### config.mk
export PLATFORM = ihp-sg13g2
export DESIGN_NAME = mem_master
export DESIGN_NICKNAME = d
export VERILOG_FILES = /design/src/rtl/mem_master.sv
export SDC_FILE = /design/constraint.sdc
export NUM_CORES = 1
export LEC_CHECK = 0
export ABC_CLOCK_PERIOD_IN_PS = 1400
export BUFFER_PORTS_ARGS = -buffer_cell sg13g2_buf_1
export CAP_MARGIN = 30
export CORE_MARGIN = 22
export CORE_UTILIZATION = 39
export DETAILED_ROUTE_END_ITERATION = 6
export MAX_ROUTING_LAYER = Metal4
export PLACE_DENSITY = 0.76
export SETUP_SLACK_MARGIN = 0.5
export SLEW_MARGIN = 20
export SYNTH_ARGS = -nofsm -noshare
export SYNTH_HDL_FRONTEND = slang
export SYNTH_SLANG_ARGS = --single-unit
export TNS_END_PERCENT = 1
### constraint.sdc
create_clock -name clk -period 1.4 [get_ports clk]
set_input_delay 0.21 -clock clk [delete_from_list [all_inputs] [get_ports clk]]
set_output_delay 0.21 -clock clk [all_outputs]
set_load 0.02 [all_outputs]
### src/rtl/mem_master.sv
// mem_master: valid/ready bus initiator that sequences the single-port RAM's strobes.
// Define MEM_MASTER_WRITE_VERIFY_EN to add a read-back check after every write.
module mem_master #(
    parameter int A = 8,
    parameter int W = 16
) (
    input  logic         clk,
    input  logic         rst,
    input  logic         req_valid,
    output logic         req_ready,
    input  logic         req_write,
    input  logic [A-1:0] req_addr,
    input  logic [W-1:0] req_wdata,
    input  logic         clear_req,
    output logic         rsp_valid,
    output logic [W-1:0] rsp_rdata,
    output logic         rsp_err,
    output logic         mem_enable,
    output logic         mem_clear,
    output logic         mem_read_en,
    output logic         mem_write_en,
    output logic [A-1:0] mem_addr,
    output logic [W-1:0] mem_datain,
    input  logic [W-1:0] mem_dataout
);

`ifdef MEM_MASTER_WRITE_VERIFY_EN
    typedef enum logic [2:0] {
        IDLE, RD_CMD, RD_CAP, WR_CMD, VFY_CMD, VFY_CAP, CLR
    } state_t;
`else
    typedef enum logic [2:0] {
        IDLE, RD_CMD, RD_CAP, WR_CMD, CLR
    } state_t;
`endif

    state_t         state_q, state_d;
    logic           req_ready_q, req_ready_d;
    logic           rsp_valid_q, rsp_valid_d;
    logic [W-1:0]   rsp_rdata_q, rsp_rdata_d;
    logic           mem_enable_q, mem_enable_d;
    logic           mem_clear_q, mem_clear_d;
    logic           mem_read_en_q, mem_read_en_d;
    logic           mem_write_en_q, mem_write_en_d;
    logic [A-1:0]   mem_addr_q, mem_addr_d;
    logic [W-1:0]   mem_datain_q, mem_datain_d;
`ifdef MEM_MASTER_WRITE_VERIFY_EN
    logic           rsp_err_q, rsp_err_d;
`endif

    always_comb begin
        state_d        = state_q;
        req_ready_d    = req_ready_q;
        rsp_valid_d    = 1'b0;
        rsp_rdata_d    = rsp_rdata_q;
        mem_enable_d   = 1'b1;
        mem_clear_d    = 1'b1;
        mem_read_en_d  = 1'b0;
        mem_write_en_d = 1'b0;
        mem_addr_d     = mem_addr_q;
        mem_datain_d   = mem_datain_q;
`ifdef MEM_MASTER_WRITE_VERIFY_EN
        rsp_err_d      = 1'b0;
`endif
        case (state_q)
            IDLE: begin
                // Ready rises on the first edge after reset; clear outranks a pending request.
                req_ready_d = 1'b1;
                if (req_ready_q && clear_req) begin
                    state_d     = CLR;
                    mem_clear_d = 1'b0;
                    req_ready_d = 1'b0;
                end else if (req_ready_q && req_valid) begin
                    mem_addr_d   = req_addr;
                    mem_datain_d = req_wdata;
                    req_ready_d  = 1'b0;
                    if (req_write) begin
                        state_d        = WR_CMD;
                        mem_write_en_d = 1'b1;
                    end else begin
                        state_d       = RD_CMD;
                        mem_read_en_d = 1'b1;
                    end
                end
            end
            RD_CMD: begin
                state_d = RD_CAP;
            end
            RD_CAP: begin
                state_d     = IDLE;
                rsp_rdata_d = mem_dataout;
                rsp_valid_d = 1'b1;
                req_ready_d = 1'b1;
            end
            WR_CMD: begin
`ifdef MEM_MASTER_WRITE_VERIFY_EN
                state_d       = VFY_CMD;
                mem_read_en_d = 1'b1;
`else
                state_d     = IDLE;
                rsp_valid_d = 1'b1;
                req_ready_d = 1'b1;
`endif
            end
`ifdef MEM_MASTER_WRITE_VERIFY_EN
            VFY_CMD: begin
                state_d = VFY_CAP;
            end
            VFY_CAP: begin
                state_d     = IDLE;
                rsp_rdata_d = mem_dataout;
                rsp_err_d   = (mem_dataout != mem_datain_q);
                rsp_valid_d = 1'b1;
                req_ready_d = 1'b1;
            end
`endif
            CLR: begin
                state_d     = IDLE;
                rsp_rdata_d = '0;
                rsp_valid_d = 1'b1;
                req_ready_d = 1'b1;
            end
            default: begin
                state_d     = IDLE;
                req_ready_d = 1'b0;
            end
        endcase
    end

    always_ff @(posedge clk or posedge rst) begin
        if (rst) begin
            state_q        <= IDLE;
            req_ready_q    <= 1'b0;
            rsp_valid_q    <= 1'b0;
            rsp_rdata_q    <= '0;
            mem_enable_q   <= 1'b0;
            mem_clear_q    <= 1'b1;
            mem_read_en_q  <= 1'b0;
            mem_write_en_q <= 1'b0;
            mem_addr_q     <= '0;
            mem_datain_q   <= '0;
`ifdef MEM_MASTER_WRITE_VERIFY_EN
            rsp_err_q      <= 1'b0;
`endif
        end else begin
            state_q        <= state_d;
            req_ready_q    <= req_ready_d;
            rsp_valid_q    <= rsp_valid_d;
            rsp_rdata_q    <= rsp_rdata_d;
            mem_enable_q   <= mem_enable_d;
            mem_clear_q    <= mem_clear_d;
            mem_read_en_q  <= mem_read_en_d;
            mem_write_en_q <= mem_write_en_d;
            mem_addr_q     <= mem_addr_d;
            mem_datain_q   <= mem_datain_d;
`ifdef MEM_MASTER_WRITE_VERIFY_EN
            rsp_err_q      <= rsp_err_d;
`endif
        end
    end

    assign req_ready    = req_ready_q;
    assign rsp_valid    = rsp_valid_q;
    assign rsp_rdata    = rsp_rdata_q;
    assign mem_enable   = mem_enable_q;
    assign mem_clear    = mem_clear_q;
    assign mem_read_en  = mem_read_en_q;
    assign mem_write_en = mem_write_en_q;
    assign mem_addr     = mem_addr_q;
    assign mem_datain   = mem_datain_q;
`ifdef MEM_MASTER_WRITE_VERIFY_EN
    assign rsp_err      = rsp_err_q;
`else
    assign rsp_err      = 1'b0;
`endif

endmodule

Word level (Yosys, flattened, before mapping)
Index checks and enable logic that the tools add are counted.
{ "totals": {"memories": 0, "mem_bits_rw": 0, "ff_bits": 49, "input_bits": 45, "rom_bits": 0, "latchBits": 0, "elab_cells": 41, "output_inout_bits": 47} }
{ "op_classes": {"n_eq_ne": 5, "shift": 0, "bitwise_logic": 1, "muxes": 19, "n_addsub": 0, "multipliers": 0, "reduce_logical": 6, "div_mod_pow": 0, "order_cmp": 0} }
{ "op_table": {"columns": ["cell", "n"], "rows": [
  ["case mux 16 bit (2 select lines)", 1],
  ["two-way mux 1 bit", 13],
  ["== test 3 x 2 -> 1 bit (second input constant)", 2],
  ["two-way mux 3 bit", 2],
  ["case mux 3 bit (2 select lines)", 1],
  ["== test 3 x 1 -> 1 bit (second input constant)", 1],
  ["== test 3 bit (second input constant)", 1],
  ["logical NOT 3 bit", 1],
  ["inequality test 3 bit (second input constant)", 1],
  ["case mux 1 bit (3 select lines)", 1],
  ["AND reduction 3 bit", 1],
  ["OR reduction 3 bit", 1],
  ["logical AND 1 bit", 2],
  ["two-way mux 2 bit", 1],
  ["nonzero test 2 bit", 1],
  ["NOT 1 bit", 1]
]} }

Logic depth before layout (Yosys ltp)
{ "logic_depth": {"ltp_word": 4, "depth_mapped": 5, "ltp_nobuf": 3} }

Least setup slack after synthesis
No wires, ideal clock.
{ "synth_timing": {"path_type": "input to register", "from": "input req_valid", "to": "register mem_datain_q[10], in the netlist mem_datain[10]", "setup_ns": 0.119, "t_arrival_ns": 0.779, "required_ns": 1.281, "cell_stages": 5, "n_path_buf": 2, "setup_slack_ns": 0.502, "cell_sequence": "nor2b_1 -> nand4_1 -> buf_4 -> buf_8 -> mux2_1"} }
{ "synth_via": {"elab_chain_cells": 2} }
{ "synth_rtl": {"columns": ["item", "line_no", "source"], "rows": [
  ["start, declared", "9", "input logic req_valid,"],
  ["logical AND 1 bit", "73", "end else if (req_ready_q && req_valid) begin"],
  ["AND reduction 3 bit (no source line)", null, null],
  ["end signal, assigned", "155", "mem_datain_q <= mem_datain_d;"],
  ["end, declared", "46", "logic [W-1:0] mem_datain_q, mem_datain_d;"]
]} }
No other way between the ends.
A chain may end at the register's enable or synchronous reset.

Final worst setup path
{ "layout_timing": {"from": "register state_q[1]", "to": "register mem_datain_q[8], in the netlist mem_datain[8]"} }
{ "layout_via": {"elab_chain_cells": 2} }
{ "layout_rtl": {"columns": ["item", "line_no", "source"], "rows": [
  ["start, declared", "37", "state_t state_q, state_d;"],
  ["start signal, assigned", "146", "state_q <= state_d;"],
  ["logical NOT 3 bit", "65", "case (state_q)"],
  ["AND reduction 3 bit (no source line)", null, null]
]} }
No other way between the ends.

==> flow_metrics.tcl <==
set metrics [dict create \
    status "completed" \
    dp_hpwl_um 6582 \
    rsz0062_at_grt "yes" \
    peakVddDrop_mv 8.023 \
    vias 1573 \
    drv_fanout 0 \
    drt-vias-per-instance 5.443 \
    grt_start_max_net_pins 9 \
    worstPathCellList "nor2_2 > nand4_1 > buf_4 > buf_4 > mux2_1" \
    wl_per_cell_um 27.72 \
    required_ps 1510 \
    track_usage 0.07741 \
    grt_pass1_wl_um 11710 \
    skew_ps 3.296 \
    portBuffers 90 \
    drv_cap 0 \
    start_util 0.4020 \
    cts_htree_levels 3 \
    antenna_left 0 \
    drt_iter0_markers 59 \
    cts_root_buf "buf_4" \
    worstMarginPinSlew_ps 231.2 \
    syn_area_mm2 0.003665 \
    synth.distinct_cells 20 \
    antenna_cells 0 \
    relSlewSlack 0.9078 \
    drive_gt1_frac 0.1142 \
    fp.dieH_um 140.9 \
    cp_max_fo 7 \
    grt_pass1_vias 1668 \
    layout_commonest_cell "buf_1" \
    totalPowerFinal_mw 5.168 \
    hold_viol 0 \
    postSynthCellCount 161 \
    clock_latency_ps 230 \
    cts_tree "done" \
    first_pass_iters 4 \
    cts_hold_buf 0 \
    critPathKind "reg2reg" \
    ff_latch_area_mm2 0.002406 \
    setup_viol 0 \
    max_stage_delay_ps 200 \
    cp.arrival_ps 980 \
    ys_warn_count 1 \
    end_kind "flip-flop" \
    finish.net_count 329 \
    post-route-drc-count 0 \
    numCtsBuffers 9 \
    fill_cells 530 \
    mostFrequentLayoutCells "buf_1, dfrbpq_1, o21ai_1" \
    setup_slack_ps 532.0 \
    slew_viol_final 0 \
    slowest_stage "dfrbpq_2" \
    die-area_mm2 0.01986 \
    post-route-min-period_ps 868.0 \
    startpoint_type "flip-flop" \
    coreArea_mm2 0.009117 \
    tns_ps 0 \
    cts_num_sinks 49 \
    ys_seq_elements 49 \
    dp_slack_ps 245.2 \
    cts.path.max_buffers 2 \
    tap_cells 0 \
    num_rows 25 \
    clkSlewWorstSetupHoldPaths_ps 50 \
    grt-ovfl-total 0 \
    syn_to_final_growth_pct 28.37 \
    max_freq_ghz 1.152 \
    ys_seq_area_frac 0.6551 \
    antenna_found_initial 0 \
    period_share 0.6200 \
    synth_nets 206 \
    gp_congestion 0.6983 \
    drt_wl_total_um 8012 \
    ios 92 \
    cellPowerDensity_mw_per_mm2 1098 \
    multiInputGateArea_mm2 0.001085 \
    hold_path_class "in2reg" \
    die-width_um 140.9 \
    postSynthAreaPerCell_um2 22.76 \
    cp_common_cell "buf_4" \
    p_leak_nw 298.5 \
]
[cell type report]
cell class / instances / share of cell area
sequential: 49 / 0.5114
multi-input combinational: 91 / 0.2306
tie: 2 / 0.003085
inverter: 7 / 0.008870
clock buffer: 9 / 0.02777
clock inverter: 7 / 0.008099
timing repair buffer: 124 / 0.2102
[logic make-up after synthesis]
kind of cell	Yosys count	share of synthesized area
AOI/OAI and AO/OA	51	0.1340
DFF	49	0.6551
muxes	24	0.1188
buffers and inverters	19	0.04605
and+or+nand+nor	16	0.04209
other	2	0.003961
[cells in the mapped netlist, drive strengths merged]
| cell type | number | share of area |
|---|---|---|
| or2 | 2 | 0.0050 |
| o21ai | 33 | 0.082 |
| and4 | 3 | 0.012 |
| a22oi | 16 | 0.047 |
| mux2 | 24 | 0.12 |
| nand2 | 1 | 0.0020 |
| and2 | 1 | 0.0025 |
| nor2 | 6 | 0.013 |
| dfrbpq | 49 | 0.66 |
| a21oi | 2 | 0.0050 |
| nor2b | 2 | 0.0050 |
| tielo | 1 | 0.0020 |
| tiehi | 1 | 0.0020 |
| buf | 12 | 0.036 |
| inv | 7 | 0.010 |
| nand4 | 1 | 0.0030 |
[critical path: cells and delay by family, from the launching register on]
| family | cells | cell delay, ps |
|---|---|---|
| buffers and inverters | 2 | 210 |
| flip-flops | 1 | 200 |
| AND/OR/NAND/NOR | 2 | 190 |
| multiplexers | 1 | 140 |
[stage by stage]
stage,hold WS [ps],area (µm²),std cells,util
after global placement,289.6,4380,264,0.4804
after global routing,136.1,4705,289,0.5160
after detailed placement,300.1,4380,264,0.4804
after CTS,141.5,4616,281,0.5063
final,149.8,4705,289,0.5160
after floorplan,265.9,3667,161,-
[final timing paths]
check                        startpoint  cells past startpoint       endpoint  slack [ps]
setup / recovery             state_q[1]                      5  mem_datain[8]         530
hold / removal                req_write                      2    mem_read_en         150
setup reg to reg             state_q[1]                      5  mem_datain[8]         530
hold reg to reg            rsp_rdata[4]                      2   rsp_rdata[4]         310
max in group asynchronous           rst                      4  mem_datain[6]         780
min in group asynchronous           rst                      2  mem_datain[5]         220
[metal layers]
metal   wire length, µm  global-route usage
Metal2             4193              0.1344
Metal4               82                   0
Metal5                0                   -
Metal3             3736             0.09281
[state kept, by name (all words and copies together) (netlist names)]
signal        count
rsp_rdata        16
mem_write_en      1
req_ready         1
rsp_valid         1
mem_addr          8
state_q           3
mem_clear         1
mem_enable        1
mem_read_en       1
mem_datain       16
[power by group]
group | total (mW) | switching, mW | internal [mW]
Sequential | 3.00 | 0.240 | 2.76
Clock | 0.553 | 0.301 | 0.252
Combinational | 1.61 | 0.929 | 0.686
Total | 5.17 | 1.47 | 3.70
[repair_timing]
action | 4_1_cts | 5_1_grt
resized for setup | 20 | 7
setup endpoints to repair | 45 | 34
setup buffers | 1 | 8
pin swaps | 0 | 3
(Power assumes the default switching activity.)
